This design was run with a modified .lib file in place of the original IHP SG13G2 PDK's. Gate delays, capacitances and power were changed (see the excerpt below), so these are not the results of the original IHP SG13G2. The PDK's .lef, .gds and wire RC files are unchanged.

$ cat src/rtl/logic_unit_pipe.sv
// -----------------------------------------------------------------------------
// logic_unit_pipe
//
// Purpose:
//   Pipelined bitwise logic unit. An operation is evaluated at the moment it
//   is accepted, and its result is written into a 2-entry in-order output
//   buffer. Operands are never stored. The buffer drains through a
//   valid/ready handshake.
//
// Ports:
//   clk        in   1      sole clock, rising edge
//   rst_n      in   1      asynchronous assert, active-low reset
//   in_valid   in   1      upstream offers an operation
//   in_ready   out  1      registered; high while buffer occupancy < 2
//   a, b       in   WIDTH  operands
//   op         in   3      0 AND, 1 OR, 2 XOR, 3 NAND, 4 NOR, 5 XNOR,
//                          6 NOT A, 7 PASS A
//   out_valid  out  1      result present at buffer head
//   out_ready  in   1      downstream consumes the head
//   y          out  WIDTH  head result, 0 when the buffer is empty
//   y_all      out  1      AND-reduction of y
//   y_any      out  1      OR-reduction of y
//   op_count   out  16     pop counter, wraps; only with LOGIC_UNIT_STATS_EN
//
// Configuration:
//   `define LOGIC_UNIT_STATS_EN adds the op_count port and its counter.
// -----------------------------------------------------------------------------
module logic_unit_pipe #(
   parameter int WIDTH = 8
) (
   input  logic             clk,
   input  logic             rst_n,
   input  logic             in_valid,
   output logic             in_ready,
   input  logic [WIDTH-1:0] a,
   input  logic [WIDTH-1:0] b,
   input  logic [2:0]       op,
   output logic             out_valid,
   input  logic             out_ready,
   output logic [WIDTH-1:0] y,
   output logic             y_all,
   output logic             y_any
`ifdef LOGIC_UNIT_STATS_EN
   ,
   output logic [15:0]      op_count
`endif
);

   typedef enum logic [2:0] {
      OP_AND  = 3'd0,
      OP_OR   = 3'd1,
      OP_XOR  = 3'd2,
      OP_NAND = 3'd3,
      OP_NOR  = 3'd4,
      OP_XNOR = 3'd5,
      OP_NOTA = 3'd6,
      OP_PASS = 3'd7
   } op_e;

   logic [WIDTH-1:0] mem_q [2];
   logic             wr_ptr_q;
   logic             rd_ptr_q;
   logic [1:0]       count_q, count_d;
   logic             in_ready_q;
   logic [WIDTH-1:0] result_d;
   logic             push;
   logic             pop;

   assign push      = in_valid && in_ready_q;
   assign out_valid = (count_q != 2'd0);
   assign pop       = out_valid && out_ready;
   assign in_ready  = in_ready_q;

   // Result is formed from the live operands; only the result is buffered.
   // NOTE: every always_comb output gets a default first so no path through
   // the block leaves it unassigned, which would infer a latch.
   always_comb begin
      result_d = '0;
      case (op_e'(op))
         OP_AND:  result_d = a & b;
         OP_OR:   result_d = a | b;
         OP_XOR:  result_d = a ^ b;
         OP_NAND: result_d = ~(a & b);
         OP_NOR:  result_d = ~(a | b);
         OP_XNOR: result_d = ~(a ^ b);
         OP_NOTA: result_d = ~a;
         OP_PASS: result_d = a;
         default: result_d = '0;
      endcase
   end

   always_comb begin
      count_d = count_q;
      case ({push, pop})
         2'b10:   count_d = count_q + 2'd1;
         2'b01:   count_d = count_q - 2'd1;
         default: count_d = count_q;
      endcase
   end

   // in_ready is derived from next occupancy and registered, so it has no
   // combinational dependence on in_valid or out_ready. It is held low in
   // reset and rises on the first edge after release.
   // NOTE: sequential state uses non-blocking assignments so every register
   // samples pre-edge values regardless of process ordering.
   always_ff @(posedge clk or negedge rst_n) begin
      if (!rst_n) begin
         count_q    <= 2'd0;
         wr_ptr_q   <= 1'b0;
         rd_ptr_q   <= 1'b0;
         in_ready_q <= 1'b0;
      end else begin
         count_q    <= count_d;
         in_ready_q <= (count_d != 2'd2);
         if (push) wr_ptr_q <= ~wr_ptr_q;
         if (pop)  rd_ptr_q <= ~rd_ptr_q;
      end
   end

   // NOTE: the data entries are deliberately not reset; occupancy gates every
   // read, so stale contents can never reach y.
   always_ff @(posedge clk) begin
      if (push) mem_q[wr_ptr_q] <= result_d;
   end

   assign y     = out_valid ? mem_q[rd_ptr_q] : '0;
   assign y_all = out_valid && (&mem_q[rd_ptr_q]);
   assign y_any = out_valid && (|mem_q[rd_ptr_q]);

`ifdef LOGIC_UNIT_STATS_EN
   logic [15:0] op_count_q;

   always_ff @(posedge clk or negedge rst_n) begin
      if (!rst_n)   op_count_q <= 16'd0;
      else if (pop) op_count_q <= op_count_q + 16'd1;
   end

   assign op_count = op_count_q;
`endif

endmodule

$ cat config.mk
export PLATFORM = ihp-sg13g2
export DESIGN_NAME = logic_unit_pipe
export DESIGN_NICKNAME = d
export VERILOG_FILES = /design/src/rtl/logic_unit_pipe.sv
export SDC_FILE = /design/constraint.sdc
export NUM_CORES = 1
export LEC_CHECK = 0
export BUFFER_PORTS_ARGS = -buffer_cell sg13g2_buf_2
export CELL_PAD_IN_SITES_DETAIL_PLACEMENT = 1
export CELL_PAD_IN_SITES_GLOBAL_PLACEMENT = 1
export CORE_ASPECT_RATIO = 0.7
export CORE_MARGIN = 22
export CORE_UTILIZATION = 40
export DETAILED_ROUTE_END_ITERATION = 7
export LIB_FILES = /design/modified/sg13g2_stdcell_typ_1p20V_25C.lib
export PLACE_DENSITY_LB_ADDON = 0.1
export SLEW_MARGIN = 30
export SYNTH_ARGS = -nofsm -noshare
export SYNTH_HDL_FRONTEND = slang
export SYNTH_SLANG_ARGS = --single-unit
$ cat constraint.sdc
create_clock -name clk -period 1.3 [get_ports clk]
set_clock_uncertainty 0.2 [all_clocks]
set_input_delay 0.065 -clock clk [delete_from_list [all_inputs] [get_ports clk]]
set_output_delay 0.065 -clock clk [all_outputs]
set_load 0.05 [all_outputs]
$ cat ihp-sg13g2_excerpts/config.mk
# From ihp-sg13g2/config.mk (excerpt)
# The design's config.mk overrides what is set with ?=.
export DONT_USE_CELLS += \
sg13g2_lgcp_1 \
sg13g2_sighold \
sg13g2_slgcp_1 \
sg13g2_dfrbp_2
export MIN_ROUTING_LAYER    ?= Metal2
export MAX_ROUTING_LAYER    ?= Metal5
$ cat ihp-sg13g2_excerpts/tech.lef
# From ihp-sg13g2/lef/sg13g2_tech.lef (excerpt)
LAYER Metal2
  TYPE ROUTING ;
  DIRECTION VERTICAL ;
  PITCH 0.48 ;
  WIDTH 0.20 ;
END Metal2
LAYER Metal3
  TYPE ROUTING ;
  DIRECTION HORIZONTAL ;
  PITCH 0.42 ;
  WIDTH 0.20 ;
END Metal3
LAYER Metal4
  TYPE ROUTING ;
  DIRECTION VERTICAL ;
  PITCH 0.48 ;
  WIDTH 0.20 ;
END Metal4
LAYER Metal5
  TYPE ROUTING ;
  DIRECTION HORIZONTAL ;
  PITCH 0.42 ;
  WIDTH 0.20 ;
END Metal5
# From ihp-sg13g2/lef/sg13g2_stdcell.lef (excerpt)
SITE CoreSite
  CLASS CORE ;
  SIZE 0.48 BY 3.78 ;
END CoreSite
$ cat ihp-sg13g2_excerpts/setRC.tcl
# From ihp-sg13g2/setRC.tcl (excerpt)
# Resistance in kohm and capacitance in pF, per um of wire. Final timing uses extracted values instead.
set_layer_rc -layer Metal2 -resistance 2.53519E-03 -capacitance 1.69121E-04
set_layer_rc -layer Metal3 -resistance 1.54329E-03 -capacitance 1.82832E-04
set_layer_rc -layer Metal4 -resistance 6.31424E-04 -capacitance 1.66454E-04
set_layer_rc -layer Metal5 -resistance 6.84051E-04 -capacitance 8.57431E-05
set_wire_rc -signal -resistance 2.07259E-03 -capacitance 1.73072E-04
set_wire_rc -clock -resistance 2.48603E-03 -capacitance 1.44812E-04
$ cat ihp-sg13g2_excerpts/modified/cells.lib
/* Modified .lib (not the original IHP SG13G2 values) */
/* Excerpt of the modified library that the flow read. Cells: for some kinds of gate, the type with
   the most total area after synthesis of run 1. Some cells of the worst setup path after layout of
   run 1 are included. Delay tables are given for some arcs of that path, cut to the rows and
   columns near its slews and loads. Of an arc's conditions, only those that set its delay on the
   path are kept. The other tables are samples, cut to their first index points. Everything else is
   left out. */
/* /design/modified/sg13g2_stdcell_typ_1p20V_25C.lib (modified) */
library (sg13g2_stdcell_typ_1p20V_25C) {
  delay_model : table_lookup;
  capacitive_load_unit (1,pf);
  leakage_power_unit : "1pW";
  time_unit : "1ns";
  voltage_unit : "1V";
  nom_voltage : 1.2;
  power_lut_template (POWER_7x7ds1) {
    variable_1 : input_transition_time;
    variable_2 : total_output_net_capacitance;
  }
  lu_table_template (TIMING_DELAY_7x7ds1) {
    variable_1 : input_net_transition;
    variable_2 : total_output_net_capacitance;
  }
  power_lut_template (passive_POWER_7x1ds1) {
    variable_1 : input_transition_time;
  }
  cell (sg13g2_a21oi_1) {
    area : 9.072;
    cell_leakage_power : 78.9891;
    pin (Y) {
      direction : "output";
      function : "!((A1*A2)+B1)";
      timing () {
        related_pin : "A1";
        timing_sense : negative_unate;
        timing_type : combinational;
        cell_rise (TIMING_DELAY_7x7ds1) {
          index_1 ("0.0186, 0.0966");
          index_2 ("0.001, 0.0234, 0.039");
          values ( \
            "0.0492557, 0.187638, 0.282173", \
            "0.0762802, 0.22172, 0.3167" \
          );
        }
      }
    }
    pin (A1) {
      direction : "input";
      capacitance : 0.00352629;
      rise_capacitance : 0.00349353;
      fall_capacitance : 0.00355905;
    }
    pin (A2) {
      direction : "input";
      capacitance : 0.0035679;
      rise_capacitance : 0.00362211;
      fall_capacitance : 0.0035137;
    }
    pin (B1) {
      direction : "input";
      capacitance : 0.0033676;
      rise_capacitance : 0.0034501;
      fall_capacitance : 0.00328511;
    }
  }
  cell (sg13g2_and3_1) {
    area : 12.7008;
    cell_leakage_power : 206.793;
    pin (X) {
      direction : "output";
      function : "(A*B*C)";
      timing () {
        related_pin : "A";
        timing_sense : positive_unate;
        timing_type : combinational;
        cell_rise (TIMING_DELAY_7x7ds1) {
          index_1 ("0.0186, 0.0966, 0.174");
          index_2 ("0.001, 0.0234, 0.039");
          values ( \
            "0.108779, 0.200265, 0.25346", \
            "0.147257, 0.23936, 0.292903", \
            "0.175267, 0.269227, 0.322798" \
          );
        }
      }
    }
    pin (A) {
      direction : "input";
      capacitance : 0.00304286;
      rise_capacitance : 0.00303432;
      fall_capacitance : 0.0030514;
    }
    pin (B) {
      direction : "input";
      capacitance : 0.00301729;
      rise_capacitance : 0.00306784;
      fall_capacitance : 0.00296675;
    }
    pin (C) {
      direction : "input";
      capacitance : 0.00302698;
      rise_capacitance : 0.00309193;
      fall_capacitance : 0.00296202;
    }
  }
  cell (sg13g2_buf_4) {
    area : 14.5152;
    cell_leakage_power : 229.401;
    pin (X) {
      direction : "output";
      function : "A";
    }
    pin (A) {
      direction : "input";
      capacitance : 0.00403534;
      rise_capacitance : 0.00420653;
      fall_capacitance : 0.00386417;
    }
  }
  cell (sg13g2_buf_8) {
    area : 23.5872;
    pin (X) {
      direction : "output";
      function : "A";
      timing () {
        related_pin : "A";
        timing_sense : positive_unate;
        timing_type : combinational;
        cell_rise (TIMING_DELAY_7x7ds1) {
          index_1 ("0.0186, 0.0966");
          index_2 ("0.001, 0.1872, 0.312");
          values ( \
            "0.0664858, 0.153166, 0.205368", \
            "0.111477, 0.199557, 0.251581" \
          );
        }
      }
    }
    pin (A) {
      direction : "input";
      capacitance : 0.0093367;
      rise_capacitance : 0.00949265;
      fall_capacitance : 0.00918076;
    }
  }
  cell (sg13g2_dfrbpq_1) {
    area : 48.9888;
    cell_leakage_power : 474.78;
    pin (Q) {
      direction : "output";
      function : "IQ";
    }
    pin (CLK) {
      direction : "input";
      capacitance : 0.00271429;
      rise_capacitance : 0.00290996;
      fall_capacitance : 0.002486;
      internal_power () {
        rise_power (passive_POWER_7x1ds1) {
          index_1 ("0.0186, 0.0966");
          values ( \
            "0.00872697, 0.0084218" \
          );
        }
      }
    }
    pin (D) {
      direction : "input";
      capacitance : 0.00139123;
      rise_capacitance : 0.00138134;
      fall_capacitance : 0.00140113;
    }
    pin (RESET_B) {
      direction : "input";
      capacitance : 0.00498493;
      rise_capacitance : 0.00499466;
      fall_capacitance : 0.00497681;
    }
    ff (IQ,IQN) {
      clear : "RESET_B'";
      clocked_on : "CLK";
      next_state : "D";
    }
  }
  cell (sg13g2_dfrbpq_2) {
    area : 50.8032;
    pin (Q) {
      direction : "output";
      function : "IQ";
      timing () {
        related_pin : "CLK";
        timing_sense : non_unate;
        timing_type : rising_edge;
        cell_rise (TIMING_DELAY_7x7ds1) {
          index_1 ("0.0186, 0.0966, 0.174");
          index_2 ("0.001, 0.0468");
          values ( \
            "0.209349, 0.299056", \
            "0.256285, 0.345981", \
            "0.288394, 0.37807" \
          );
        }
      }
    }
    pin (CLK) {
      direction : "input";
      capacitance : 0.00272348;
      rise_capacitance : 0.00291949;
      fall_capacitance : 0.0024948;
    }
    pin (D) {
      direction : "input";
      capacitance : 0.00139481;
      rise_capacitance : 0.00138506;
      fall_capacitance : 0.00140458;
    }
    pin (RESET_B) {
      direction : "input";
      capacitance : 0.00502811;
      rise_capacitance : 0.00503826;
      fall_capacitance : 0.00501965;
    }
    ff (IQ,IQN) {
      clear : "RESET_B'";
      clocked_on : "CLK";
      next_state : "D";
    }
  }
  cell (sg13g2_inv_1) {
    area : 5.4432;
    cell_leakage_power : 51.6626;
    pin (Y) {
      direction : "output";
      function : "!(A)";
      timing () {
        related_pin : "A";
        timing_sense : negative_unate;
        timing_type : combinational;
        cell_rise (TIMING_DELAY_7x7ds1) {
          index_1 ("0.0186, 0.0966, 0.174");
          index_2 ("0.001, 0.0234");
          values ( \
            "0.0248833, 0.102725", \
            "0.0481984, 0.154129", \
            "0.0598458, 0.194846" \
          );
        }
      }
    }
    pin (A) {
      direction : "input";
      capacitance : 0.00309685;
      rise_capacitance : 0.00315274;
      fall_capacitance : 0.00304097;
    }
  }
  cell (sg13g2_mux2_1) {
    area : 18.144;
    cell_leakage_power : 177.364;
    pin (X) {
      direction : "output";
      function : "(!S*A0)+(S*A1)";
      timing () {
        related_pin : "A0";
        timing_sense : positive_unate;
        timing_type : combinational;
        cell_rise (TIMING_DELAY_7x7ds1) {
          index_1 ("0.0186, 0.0966, 0.174");
          index_2 ("0.001, 0.0234");
          values ( \
            "0.0832059, 0.157582", \
            "0.120608, 0.195335", \
            "0.14606, 0.221728" \
          );
        }
      }
    }
    pin (A0) {
      direction : "input";
      capacitance : 0.00316983;
      rise_capacitance : 0.00321823;
      fall_capacitance : 0.00312141;
    }
    pin (A1) {
      direction : "input";
      capacitance : 0.00328846;
      rise_capacitance : 0.00333667;
      fall_capacitance : 0.00324024;
    }
    pin (S) {
      direction : "input";
      capacitance : 0.00575735;
      rise_capacitance : 0.00581011;
      fall_capacitance : 0.00570459;
    }
  }
  cell (sg13g2_nand2_2) {
    area : 10.8864;
    pin (Y) {
      direction : "output";
      function : "!(A*B)";
      timing () {
        related_pin : "A";
        timing_sense : negative_unate;
        timing_type : combinational;
        cell_fall (TIMING_DELAY_7x7ds1) {
          index_1 ("0.0186, 0.0966");
          index_2 ("0.001, 0.0468, 0.078");
          values ( \
            "0.0252607, 0.116923, 0.177436", \
            "0.0442844, 0.154595, 0.215844" \
          );
        }
      }
    }
    pin (A) {
      direction : "input";
      capacitance : 0.00648628;
      rise_capacitance : 0.0065937;
      fall_capacitance : 0.00637887;
    }
    pin (B) {
      direction : "input";
      capacitance : 0.00662723;
      rise_capacitance : 0.00690468;
      fall_capacitance : 0.00634978;
    }
  }
  cell (sg13g2_nand3b_1) {
    area : 12.7008;
    cell_leakage_power : 147.976;
    pin (Y) {
      direction : "output";
      function : "!(!A_N*B*C)";
      internal_power () {
        related_pin : "C";
        rise_power (POWER_7x7ds1) {
          index_1 ("0.0186, 0.0966, 0.174");
          index_2 ("0.001, 0.0234");
          values ( \
            "0.00140784, 0.00141764", \
            "0.00129016, 0.00135786", \
            "0.00132801, 0.0013239" \
          );
        }
      }
    }
    pin (A_N) {
      direction : "input";
      capacitance : 0.00257817;
      rise_capacitance : 0.00261292;
      fall_capacitance : 0.0025434;
    }
    pin (B) {
      direction : "input";
      capacitance : 0.00344878;
      rise_capacitance : 0.0035714;
      fall_capacitance : 0.00332616;
    }
    pin (C) {
      direction : "input";
      capacitance : 0.00346821;
      rise_capacitance : 0.00360893;
      fall_capacitance : 0.00332749;
    }
  }
  cell (sg13g2_nor4_1) {
    area : 10.8864;
    cell_leakage_power : 103.752;
    pin (Y) {
      direction : "output";
      function : "!(A+B+C+D)";
      timing () {
        related_pin : "A";
        timing_sense : negative_unate;
        timing_type : combinational;
        cell_rise (TIMING_DELAY_7x7ds1) {
          index_1 ("0.0186, 0.0966");
          index_2 ("0.001, 0.0234, 0.039");
          values ( \
            "0.119346, 0.39408, 0.582949", \
            "0.145396, 0.420933, 0.61028" \
          );
        }
      }
    }
    pin (A) {
      direction : "input";
      capacitance : 0.00355423;
      rise_capacitance : 0.00351336;
      fall_capacitance : 0.0035951;
    }
    pin (B) {
      direction : "input";
      capacitance : 0.00357357;
      rise_capacitance : 0.00356271;
      fall_capacitance : 0.00358442;
    }
    pin (C) {
      direction : "input";
      capacitance : 0.00353707;
      rise_capacitance : 0.00355354;
      fall_capacitance : 0.00352059;
    }
    pin (D) {
      direction : "input";
      capacitance : 0.00337078;
      rise_capacitance : 0.00348011;
      fall_capacitance : 0.00326147;
    }
  }
  cell (sg13g2_o21ai_1) {
    area : 9.072;
    cell_leakage_power : 87.3816;
    pin (Y) {
      direction : "output";
      function : "!((A1+A2)*B1)";
      timing () {
        related_pin : "B1";
        timing_sense : negative_unate;
        timing_type : combinational;
        when : "(!A1 * A2)";
        cell_rise (TIMING_DELAY_7x7ds1) {
          index_1 ("0.0186, 0.0966");
          index_2 ("0.001, 0.0234");
          values ( \
            "0.0235902, 0.0934767", \
            "0.0449928, 0.13253" \
          );
        }
      }
      internal_power () {
        related_pin : "B1";
        rise_power (POWER_7x7ds1) {
          index_1 ("0.0186, 0.0966, 0.174");
          index_2 ("0.001, 0.0234");
          values ( \
            "0.00141543, 0.00184466", \
            "0.00128725, 0.0016474", \
            "0.00141118, 0.0015265" \
          );
        }
      }
    }
    pin (A1) {
      direction : "input";
      capacitance : 0.003911;
      rise_capacitance : 0.00401845;
      fall_capacitance : 0.00380355;
    }
    pin (A2) {
      direction : "input";
      capacitance : 0.0038751;
      rise_capacitance : 0.00409195;
      fall_capacitance : 0.00365825;
    }
    pin (B1) {
      direction : "input";
      capacitance : 0.00372317;
      rise_capacitance : 0.00382756;
      fall_capacitance : 0.00361878;
    }
  }
  cell (sg13g2_or2_1) {
    area : 9.072;
    cell_leakage_power : 78.1286;
    pin (X) {
      direction : "output";
      function : "(A+B)";
      timing () {
        related_pin : "B";
        timing_sense : positive_unate;
        timing_type : combinational;
        cell_fall (TIMING_DELAY_7x7ds1) {
          index_1 ("0.0186, 0.0966, 0.174");
          index_2 ("0.001, 0.0234, 0.039");
          values ( \
            "0.0997789, 0.174922, 0.216515", \
            "0.136853, 0.213, 0.25497", \
            "0.163148, 0.241053, 0.283293" \
          );
        }
      }
    }
    pin (A) {
      direction : "input";
      capacitance : 0.00229594;
      rise_capacitance : 0.00228715;
      fall_capacitance : 0.00230472;
    }
    pin (B) {
      direction : "input";
      capacitance : 0.00213632;
      rise_capacitance : 0.00218453;
      fall_capacitance : 0.0020881;
    }
  }
  cell (sg13g2_tiehi) {
    area : 7.2576;
    cell_leakage_power : 82.4539;
    pin (L_HI) {
      direction : "output";
      function : "1";
    }
  }
  cell (sg13g2_xor2_1) {
    area : 14.5152;
    cell_leakage_power : 227.325;
    pin (X) {
      direction : "output";
      function : "(A^B)";
      timing () {
        related_pin : "A";
        timing_sense : non_unate;
        timing_type : combinational;
        cell_rise (TIMING_DELAY_7x7ds1) {
          index_1 ("0.0186, 0.0966, 0.174");
          index_2 ("0.001, 0.0234, 0.039");
          values ( \
            "0.0775186, 0.25168, 0.370964", \
            "0.115288, 0.295372, 0.415044", \
            "0.138402, 0.332152, 0.452825" \
          );
        }
      }
    }
    pin (A) {
      direction : "input";
      capacitance : 0.00586018;
      rise_capacitance : 0.00592992;
      fall_capacitance : 0.00579042;
    }
    pin (B) {
      direction : "input";
      capacitance : 0.00523832;
      rise_capacitance : 0.00532111;
      fall_capacitance : 0.00515554;
    }
  }
}
(results with the modified .lib)
; After elaboration in Yosys (flattened, before gate mapping)
; Memory sizes are Yosys's and may differ from the RTL's.
; Cells that the tools add are included.
[word_totals]
regBits = 5
latch_bits = 0
ram_bits = 16
rom_bits = 0
inputBits = 23
out_inout_bits = 12
word_cells = 39
memories = 1
[op_classes]
n_addsub = 2
mul = 0
div = 0
order_cmp = 0
n_eq_ne = 10
n_shift = 0
mux = 5
bitwise_logic = 9
n_reduce_logical = 8
[mem_list]
columns = name, words, width, rd, rd_clocked_by_memory_dff, write_ports, line_no
row1 = mem_q, 2, 8, 1, 0, 1, 60  ; logic [WIDTH-1:0] mem_q [2];
[op_table]
columns = op, count
row1 = $pmux 8 s8, 1
row2 = $not 8->8, 4
row3 = $eq 3x3->1 const B, 4
row4 = $and 8x8->8, 1
row5 = $mux 8, 1
row6 = $or 8x8->8, 1
row7 = $reduce_and 8->1, 1
row8 = $reduce_or 8->1, 1
row9 = $xor 8x8->8, 1
row10 = $eq 3x2->1 const B, 2
row11 = $logic_and 1x1->1, 4
row12 = $pmux 2 s2, 1
row13 = $eq 3x1->1 const B, 1
row14 = $logic_not 3->1, 1
row15 = $add 2x1->2 const B, 1
row16 = $eq 2x1->1 const B, 1
row17 = $eq 2x2->1 const B, 1
row18 = $mux 1, 2
row19 = $ne 2x2->1 const B, 1
row20 = $not 1->1, 2
row21 = $reduce_bool 2->1, 1
row22 = $sub 2x1->2 const B, 1

; Longest topological paths before layout
; Gate-level depths: netlist of run 1.
[depth]
ltp_word = 5
depth_mapped = 6
mapped_depth_nobuf = 4

; Worst setup path before layout of run 1
; OpenSTA, ideal clock, no wires.
[synth_path]
path_type = reg-to-reg
startpoint = reg in_ready_q, in the netlist in_ready
endpoint = mem mem_q[0][0]
setup_time_ns = 0.159
arrival_ns = 0.993
t_required_ns = 0.941
slack_ns = -0.052
path_stages_with_launch = 6
path_buffers = 2
period_less_slack_ns = 1.352
cell_sequence = dfrbpq_1 -> nand2_2 -> or2_1 -> buf_4 -> buf_4 -> o21ai_1
[synth_via]
elab_chain_len = 3
[synth_rtl]
columns = item, line_no
row1 = from (decl), 64  ; logic in_ready_q;
row2 = from (signal assigned), 114  ; in_ready_q <= (count_d != 2'd2);
row3 = $logic_and 1x1->1, 69  ; assign push = in_valid && in_ready_q;
row4 = $mux 1, 123  ; if (push) mem_q[wr_ptr_q] <= result_d;
row5 = $mux 1 (not written as such), 123
row6 = to (decl), 60
; No other way between the ends.

; Final worst setup path of run 1
[layout_path]
startpoint = reg rd_ptr_q
endpoint = out y_all
[layout_via]
elab_chain_len = 3
[layout_rtl]
columns = item, line_no
row1 = from (decl), 62  ; logic rd_ptr_q;
row2 = from (signal assigned), 116  ; if (pop) rd_ptr_q <= ~rd_ptr_q;
row3 = $mem_v2 2x8, -
row4 = $reduce_and 8->1, 127  ; assign y_all = out_valid && (&mem_q[rd_ptr_q]);
row5 = $logic_and 1x1->1, 127
row6 = to (decl), 41  ; output logic y_all,
; No other way between the ends.

; Use of the excerpt's cells after synthesis of run 1
[synth_cell_usage]
columns = cell, count, area_um2
row1 = dfrbpq_1, 21, 1028.8
row2 = o21ai_1, 26, 235.9
row3 = nand3b_1, 16, 203.2
row4 = a21oi_1, 19, 172.4
row5 = nor4_1, 10, 108.9
row6 = xor2_1, 7, 101.6
row7 = buf_4, 6, 87.1
row8 = buf_8, 2, 47.2
row9 = mux2_1, 2, 36.3
row10 = inv_1, 5, 27.2
row11 = or2_1, 3, 27.2
row12 = and3_1, 2, 25.4
row13 = nand2_2, 1, 10.9
row14 = tiehi, 1, 7.3
row15 = types not in the excerpt (17), 99, 979.8
row16 = all cells, 220, 3099.0

; Slew, load and delay along the final worst setup path of run 1
; With extracted wires. A load is pins plus wire; the timer also models wire resistance, so a delay can differ from the table's value at that load.
[layout_launch]
path_type = reg-to-output
launch_clk_at_ns = 0.2319
[layout_path_arcs]
columns = cell, arc, edges, wire_delay_in_ns, in_slew_ns, output_load_pF, cell_delay_ns
row1 = dfrbpq_2, CLK to Q, rise to rise, 0.0000, 0.0509, 0.0310, 0.2872
row2 = buf_8, A to X, rise to rise, 0.0005, 0.0921, 0.0216, 0.1186
row3 = nand2_2, A to Y, rise to fall, 0.0002, 0.0324, 0.0148, 0.0571
row4 = or2_1, B to X, fall to fall, 0.0001, 0.0543, 0.0072, 0.1375
row5 = o21ai_1, B1 to Y, fall to rise, 0.0001, 0.0454, 0.0061, 0.0482
row6 = and3_1, A to X, rise to rise, 0.0001, 0.0899, 0.0115, 0.1869
row7 = buf_8, A to X, rise to rise, 0.0002, 0.0768, 0.0526, 0.1240
[layout_path_end]
arrival_ns = 1.1933
t_required_ns = 1.0350
slack_ns = -0.1583

(results with the modified .lib)
==> results.ini, run 1 <==
[status]
status=finished, violations left
violations=setup timing

[drt]
finalWirelength_mm=6.998
avgRoutedWirePerCell_um=23.48
drt_iter0_markers=54
ant_nets=0
avgViaCountPerCell=5.893
vias=1756
drc_errors=0
firstDrtPassIters=4

[timing]
rsz0062_at_grt=yes
relSlewSlack_pct=89.79
drv_slew=0
fin_crit_sh_pct=112.2
holdWs_ns=0.01019
setup_violations=6
drv_fanout=0
worst_slew_pin_slew_ns=0.2561
setup_ws_ns=-0.1583
fin_setup_tns_ns=-0.4164
timing.fmax_mhz=685.7
min_period_ns=1.458
hold_violations=0

[job]
maxCapViolCount=0

[critical_path]
worstPathArrival_ns=1.19
path_delay_family=simple AND/OR/NAND/NOR gates
cp-end-kind=output port
critPathSlowestCell=dfrbpq_2
crit_type=flop to output port
crit_fanout=5
r2r-start=in_ready$_DFF_PN0_
r2r-end=mem_q[0][6]$_DFFE_PP_
rrSetupSlack_ns=0.14
slowest_delay_ns=0.29
path_cells=buf_8, nand2_2, or2_1, o21ai_1, and3_1, buf_8
cp.required_ns=1.03
path_buf_inv=2
worstSetupStartpointType=flop
critPathMostFrequentCell=buf_8
reg2reg_depth=4

[finish]
final_util_pct=53.11
drive_gt1_share_pct=26.17
nets=320
antenna_cells=0
areaGrowthSynthToFinish_pct=29.39

[floorplan]
fp.dieH_um=117.6
placeableCoreArea_um2=7550
rows=19
pin_count=35
tap_cells=0
die-area_um2=17550
die_w_um=149.2
initial_core_util_pct=41.05

[yosys]
synth-warning-count=1
syn-mean-instance-area_um2=14.09
syn-cell-area_um2=3099
synthFlopType=dfrbpq_1
synth_area_leaders=dfrbpq_1, o21ai_1, nand3b_1
ys_types=31
synth_top_area_share_pct=33.20
synth_top_area_cell=dfrbpq_1
seq_area_frac_synth_pct=33.20
ys_seq_elements=21
postSynthCellCount=220

[clocking]
clock_path_buffers=2
cts_made_buffers=5
cts_tree=done
htreeDepth=2
root_buffer=buf_4
clock_sinks=21
clk_pin_slew_ns=0.05
clkLatencyLatePin_ns=0.23

[min_path]
whs_endpoint=mem_q[1][2]$_DFFE_PP_
hold_start=b[2]
hold_path_depth=5
hold_path_class=input pin to flop

[grt]
grt_max_degree=9
grt_first_pass_wirelength_mm=11.22
grt_antenna_before_repair=0
grt_pass1_vias=1877
grt_usage_pct=5.460
grt_overflow_total=0

[pwr]
vdd_drop_max_v=0.01518
seqPwrFrac_pct=36.5
comb_power_share_pct=53.9
power_density_nw_per_um2=845.5
switching_power_uw=1449
sw_frac_of_total_pct=42.75
leakage_uw=0.2762
pwr-share-clk_pct=9.6
p_int_uw=1941

[placed_design]
gp_congestion=0.4877
hpwl_mm=5.482
port_buffers=34

cell usage in the layout, fill, tap and decap left out, types with 9 or more instances in the layout:
cell type  count
nand3b_1      16
nor4_1         9
dfrbpq_1      17
buf_2         33
nand2_1       23
a21oi_1       11
nand3_1       13
nor2_1         9
o21ai_1       26
tiehi         16
buf_1         19
buf_8         14
logic make-up after synthesis:
group                     count (synthesis)  synth area share [%]
buffers and inverters                    19                 8.021
xor gates and xnor gates                 11                 5.152
muxes                                     2                 1.171
DFF                                      21                 33.20
AOI/OAI and AO/OA                        61                 20.20
and+or+nand+nor                         105                 32.03
other                                     1                0.2342
synth_stat cells, drive strengths merged (8+ instances only):
cell	instances
a21o	8
a21oi	19
a221oi	8
buf	14
dfrbpq	21
nand2	25
nand3	13
nand3b	16
nor2	13
nor2b	11
nor4	10
o21ai	26
power by group through the flow:
stage	combinational (µW)	clock, µW	sequential, µW
floorplan	926	0	1200
global placement	1350	0	1220
detailed placement	1370	0	1230
CTS	1580	336	1230
global route	1970	364	1260
finish	1830	326	1240
area by class of cell:
class                      count  area, µm²
fill                         537       3540
multi-input combinational    179       1898
sequential                    21       1036
timing repair buffer          69      832.8
tie                           16      116.1
clock buffer                   8      99.79
inverter                       5      27.22
how the worst max path moves through the flow:
stage | from | end | depth (start not counted)
global route | rd_ptr_q$_DFFE_PN0P_ | y_all | 6
finish | rd_ptr_q$_DFFE_PN0P_ | y_all | 6
global placement | op[0] | mem_q[1][1]$_DFFE_PP_ | 6
detailed placement | op[2] | mem_q[0][1]$_DFFE_PP_ | 7
CTS | rd_ptr_q$_DFFE_PN0P_ | y_any | 5
floorplan | mem_q[1][1]$_DFFE_PP_ | y_any | 4
flip-flops by register name (all words and copies together) (netlist names):
signal    count
wr_ptr_q      1
count_q       2
mem_q        16
in_ready      1
rd_ptr_q      1
stage by stage:
step	instance area, µm²	instances	total power, µW	worst slack [ns]
after floorplan	3210	235	2128	0.06966
after global placement	3553	284	2564	0.06042
after detailed placement	3560	285	2597	-0.02534
after CTS	3859	297	3149	-0.1664
after global routing	4010	298	3589	-0.2182
final	4010	298	3390	-0.1583
metal layers:
metal   wire [µm]  global-route usage, %
Metal3       3092                  8.886
Metal5          0                      0
Metal4         58                      0
Metal2       3847                  13.47
worst register-to-register path: cells and delay by family (launching register included):
kind | cells | stage delay [ns]
AND/OR/NAND/NOR | 2 | 0.28
flip-flops | 1 | 0.27
multiplexers | 1 | 0.14
buffers and inverters | 1 | 0.13
what timing repair did:
action | in CTS | in global routing
hold endpoints to repair | 10 | 0
endpoints found under the setup margin | 10 | 14
setup buffers | 1 | 1
hold buffers | 3 | 0
gates resized for setup | 27 | 24
pin swaps | 3 | 2
Note: power is estimated with default switching activity, not from simulation.
==> run 2, diff against run 1 <==
--- a/config.mk
+++ b/config.mk
@@ -13,7 +13,7 @@
 export CORE_UTILIZATION = 40
 export DETAILED_ROUTE_END_ITERATION = 7
 export LIB_FILES = /design/modified/sg13g2_stdcell_typ_1p20V_25C.lib
-export PLACE_DENSITY_LB_ADDON = 0.1
+export PLACE_DENSITY = 0.77
 export SLEW_MARGIN = 30
 export SYNTH_ARGS = -nofsm -noshare
 export SYNTH_HDL_FRONTEND = slang
(results with the modified .lib)
==> run 2 against run 1 <==
Net effect:
- the run still ends with setup timing unresolved
- global-route usage grew 0.50 points
- sequential share of layout area shrank 0.44 points
- sequential power is essentially flat
- power grew 3.0%
- maximum frequency grew 0.70%
- largest power group unchanged
==> results.ini, run 2 (synthesis results as in run 1) <==
[status]
status=finished, violations left
violations=setup timing

[critical_path]
worstPathArrival_ns=1.18
critPathMostFrequentCell=buf_8
crit_type=flop to output port
cp.required_ns=1.03
crit_fanout=8
path_cells=buf_8, nand2b_1, o21ai_1, and3_1, buf_8
cp-end-kind=output port
r2r-end=mem_q[0][6]$_DFFE_PP_
cp-endpoint=y_all
reg2reg_depth=4
rrSetupSlack_ns=0.07
crit_start=rd_ptr_q$_DFFE_PN0P_
worstSetupStartpointType=flop
critPathSlowestCell=dfrbpq_2
slowest_delay_ns=0.28
r2r-start=in_ready$_DFF_PN0_

[timing]
drv_slew=0
rsz0062_at_grt=yes
drv_fanout=0
relSlewSlack_pct=91.36
fin_crit_sh_pct=111.4
hold_violations=0
min_period_ns=1.448
worst_slew_pin_slew_ns=0.2166
timing.fmax_mhz=690.5
setup_violations=9
setup_ws_ns=-0.1481

[finish]
fin_cells=302
final_common_cell=buf_2
drive_gt1_share_pct=26.49
reg.largest.list=mem_q x16, count_q x2
nets=324
largest_reg_flops=16
antenna_cells=0
areaGrowthSynthToFinish_pct=31.62
top_register=mem_q
final_cell_mix=buf_2, o21ai_1, nand2_1

[drt]
avgRoutedWirePerCell_um=24.76
vias=1767
avgViaCountPerCell=5.851
drc_errors=0
finalWirelength_mm=7.478
firstDrtPassIters=4
ant_nets=0
drt_iter0_markers=53

[pwr]
power_density_nw_per_um2=855.9
vdd_drop_max_v=0.006978
leakage_uw=0.2666

[clocking]
clock_path_buffers=2
cts_made_buffers=5
cts_tree=done
htreeDepth=2
root_buffer=buf_4
clock_sinks=21
clk_pin_slew_ns=0.06
clkLatencyLatePin_ns=0.25

[floorplan]
initial_core_util_pct=41.05
die-area_um2=17550
rows=19
fp.dieH_um=117.6
tap_cells=0
die_w_um=149.2
pin_count=35
placeableCoreArea_um2=7550

[min_path]
hold_start=b[7]
hold_path_class=input pin to flop

[placed_design]
gp_congestion=0.4790
port_buffers=34
place_inst=282
pre_cts_slack_ns=0.01042
hpwl_mm=5.412

[grt]
grt_max_degree=9
grt_pass1_vias=1892
grt_first_pass_wirelength_mm=11.97
grt_usage_pct=5.955
grt_overflow_total=0
grt_antenna_before_repair=0

[job]
maxCapViolCount=0

-- run 2: changes by cell type in the layout (fill, tap and decap cells not counted), sizes merged --
cell	delta
buf	+4
-- run 2: routing by layer --
metal | GRT usage, % | wire [µm]
Metal2 | 15.99 | 4515
Metal3 | 8.682 | 2870
Metal4 | 0 | 91
Metal5 | 0 | 0
-- run 2: power breakdown --
part	internal [µW]	switching, µW
combinational	781	1130
sequential	1040	210
clock	169	162
total	1990	1500
-- run 2: through the flow --
stage / instance area, µm² / setup TNS [ns] / power (µW) / hold WS [ns] / utilization [%]
3_5_place_dp: 3567 / 0 / 2611 / 0.1285 / 47.25
4_1_cts: 4030 / -0.4936 / 3399 / 0.005576 / 53.38
3_3_place_gp: 3567 / 0 / 2564 / 0.1227 / 47.25
5_1_grt: 4079 / -1.333 / 3703 / 0.01447 / 54.03
2_1_floorplan: 3210 / 0 / 2128 / -0.01374 / -
6_report: 4079 / -0.6445 / 3491 / 0.009932 / 54.03
-- run 2: repair_timing --
item,CTS,global route
pin swaps,13,2
hold endpoints to repair,10,0
setup endpoints to repair,10,12
setup buffers,6,3
resized for setup,43,6
hold buffers,3,0
-- run 2: critical path: cells and delay by family (launching register included) --
kind | cells | cell delay (ns)
buf+inv | 2 | 0.25
compound gates | 1 | 0.11
simple gates | 2 | 0.29
flops | 1 | 0.28
-- run 2: how the worst min path moves through the flow --
| stage | to | slack, ns | cells past startpoint |
|---|---|---|---|
| floorplan | count_q[0]$_DFF_PN0_ | -0.01 | 0 |
| global placement | mem_q[0][3]$_DFFE_PP_ | 0.12 | 2 |
| detailed placement | mem_q[0][3]$_DFFE_PP_ | 0.13 | 2 |
| CTS | mem_q[1][2]$_DFFE_PP_ | 0.006 | 5 |
| global route | mem_q[1][7]$_DFFE_PP_ | 0.01 | 5 |
| finish | mem_q[1][7]$_DFFE_PP_ | 0.01 | 5 |
-- run 2: layout make-up --
type	instances	area [µm²]
inverters	5	27.22
clock buffers	8	99.79
flip-flops and latches	21	1036
multi-input cells	179	1905
repair buffers	73	894.5
fillers	541	3471
tie cells	16	116.1
==> run 3, diff against run 2 <==
--- a/config.mk
+++ b/config.mk
@@ -13,7 +13,7 @@
 export CORE_UTILIZATION = 40
 export DETAILED_ROUTE_END_ITERATION = 7
 export LIB_FILES = /design/modified/sg13g2_stdcell_typ_1p20V_25C.lib
-export PLACE_DENSITY = 0.77
+export PLACE_DENSITY = 0.8
 export SLEW_MARGIN = 30
 export SYNTH_ARGS = -nofsm -noshare
 export SYNTH_HDL_FRONTEND = slang
==> constraint.sdc (replaced) <==
create_clock -name clk -period 1.15 [get_ports clk]
set_clock_uncertainty 0.2 [all_clocks]
set_input_delay 0.0575 -clock clk [delete_from_list [all_inputs] [get_ports clk]]
set_output_delay 0.0575 -clock clk [all_outputs]
set_load 0.05 [all_outputs]
(results with the modified .lib)
==> run 3 against run 2 <==
Net effect:
- the run ends with hold timing, setup timing unresolved
- core utilization grew 3.8 points
- sequential share of layout area decreased by 1.6 points
- cell count rose by 7.9%
- clock power rose by 16%
- critical endpoint unchanged
- largest power group unchanged
==> results.ini, run 3 (synthesis results as in run 1) <==
[finish]
final_cell_mix=buf_2, buf_1, o21ai_1
final_common_cell=buf_2
areaGrowthSynthToFinish_pct=40.98
drive_gt1_share_pct=30.67
antenna_cells=0
largest_reg_flops=16
fill_cells=540
top_register=mem_q
nets=348
reg.largest.list=mem_q x16, count_q x2

[job]
maxCapViolCount=0

[floorplan]
initial_core_util_pct=41.05
die_w_um=149.2
tap_cells=0
placeableCoreArea_um2=7550
fp.dieH_um=117.6
rows=19
die-area_um2=17550
pin_count=35

[critical_path]
cp.required_ns=0.89
worstSetupStartpointType=flop
crit_start=rd_ptr_q$_DFFE_PN0P_
cp-endpoint=y_all
reg2reg_depth=4
cp-end-kind=output port
rrSetupSlack_ns=0.01
worstPathArrival_ns=1.24
crit_type=flop to output port
crit_fanout=7
r2r-end=mem_q[0][2]$_DFFE_PP_
r2r-start=in_ready$_DFF_PN0_

[timing]
rsz0062_at_grt=yes
holdWs_ns=-0.04871
hold_violations=3
timing.fmax_mhz=665.7
setup_violations=10
setup_ws_ns=-0.3522
worst_slew_pin_slew_ns=0.2190
relSlewSlack_pct=91.27
drv_slew=0
drv_fanout=0
fin_crit_sh_pct=130.6
min_period_ns=1.502

[drt]
drt_iter0_markers=88
firstDrtPassIters=4
avgViaCountPerCell=6.080
vias=1982
finalWirelength_mm=8.488
drc_errors=0
ant_nets=0
avgRoutedWirePerCell_um=26.04

[grt]
grt_antenna_before_repair=0
grt_first_pass_wirelength_mm=13.23
grt_usage_pct=6.646
grt_overflow_total=0
grt_max_degree=9
grt_pass1_vias=2011

[clocking]
clock_path_buffers=2
root_buffer=buf_4
clkLatencyLatePin_ns=0.24
clock_sinks=21
clk_pin_slew_ns=0.06
cts_tree=done
ctsHoldBuffers=3
htreeDepth=2
cts_made_buffers=5

[pwr]
switching_power_uw=1835
comb_power_share_pct=57.7
seqPwrFrac_pct=33.3
sw_frac_of_total_pct=43.24
leakage_uw=0.2343
power_density_nw_per_um2=971.3
p_int_uw=2408
pwr-share-clk_pct=9.0
power_uw=4244
vdd_drop_max_v=0.004921

[min_path]
hold_path_class=input pin to flop

[status]
status=finished, violations left
violations=hold timing, setup timing

[placed_design]
port_buffers=34
gp_congestion=0.4761
hpwl_mm=5.960

## run 3: cell count changes in the layout (fill, tap and decap cells not counted), sizes merged
cell         delta
buf            +25
dlygate4sd3     -1
## run 3: power by group through the flow
stage	Sequential, µW	Clock, µW	Combinational (µW)
3_5_place_dp	1390	0	1790
6_report	1410	383	2450
2_1_floorplan	1360	0	1120
4_1_cts	1390	387	2260
5_1_grt	1440	413	2620
3_3_place_gp	1370	0	1730
## run 3: worst min-delay path by stage
| stage | start | endpoint | slack, ns | depth (start not counted) |
|---|---|---|---|---|
| floorplan | rst_n | count_q[0]$_DFF_PN0_ | -0.02 | 0 |
| global placement | rst_n | rd_ptr_q$_DFFE_PN0P_ | 0.13 | 1 |
| detailed placement | rst_n | rd_ptr_q$_DFFE_PN0P_ | 0.14 | 1 |
| CTS | in_valid | wr_ptr_q$_DFFE_PN0P_ | -0.06 | 4 |
| global route | in_valid | wr_ptr_q$_DFFE_PN0P_ | -0.05 | 4 |
| finish | in_valid | wr_ptr_q$_DFFE_PN0P_ | -0.05 | 4 |
## run 3: per-layer routing
layer   GRT usage, %  routed length, µm
Metal2         18.16               4866
Metal3         9.455               3311
Metal4             0                302
Metal5             0                  7
## run 3: critical path, stage by stage (launching register included)
cell,delay (ns)
dfrbpq_2,0.31
buf_8,0.13
nor2b_2,0.06
a21oi_2,0.06
nor3_2,0.12
and3_2,0.21
buf_8,0.11
## run 3: final cells by class
class | count | area (µm²) | share of cell area, %
clock buffers | 8 | 99.79 | 2.284
repair buffers | 97 | 1170 | 26.79
tie cells | 16 | 116.1 | 2.658
multi-input cells | 179 | 1914 | 43.81
flip-flops and latches | 21 | 1038 | 23.75
inverters | 5 | 30.84 | 0.7060
## run 3: stage by stage
step	instance area, µm²	setup slack [ns]	util, %	std cells	setup TNS [ns]
detailed placement	3872	-0.1463	51.29	310	-1.447
finish	4369	-0.3522	57.87	326	-2.551
CTS	4286	-0.3195	56.77	323	-2.084
floorplan	3260	-0.07310	-	235	-0.5362
global placement	3872	-0.09850	51.29	310	-0.8327
global route	4369	-0.4225	57.87	326	-3.358
## run 3: repair_timing
action	CTS	global route
endpoints found under the setup margin	11	20
setup buffers	3	4
pin swaps	8	10
resized for setup	38	19
endpoints found under the hold margin	12	3
cloned	0	0
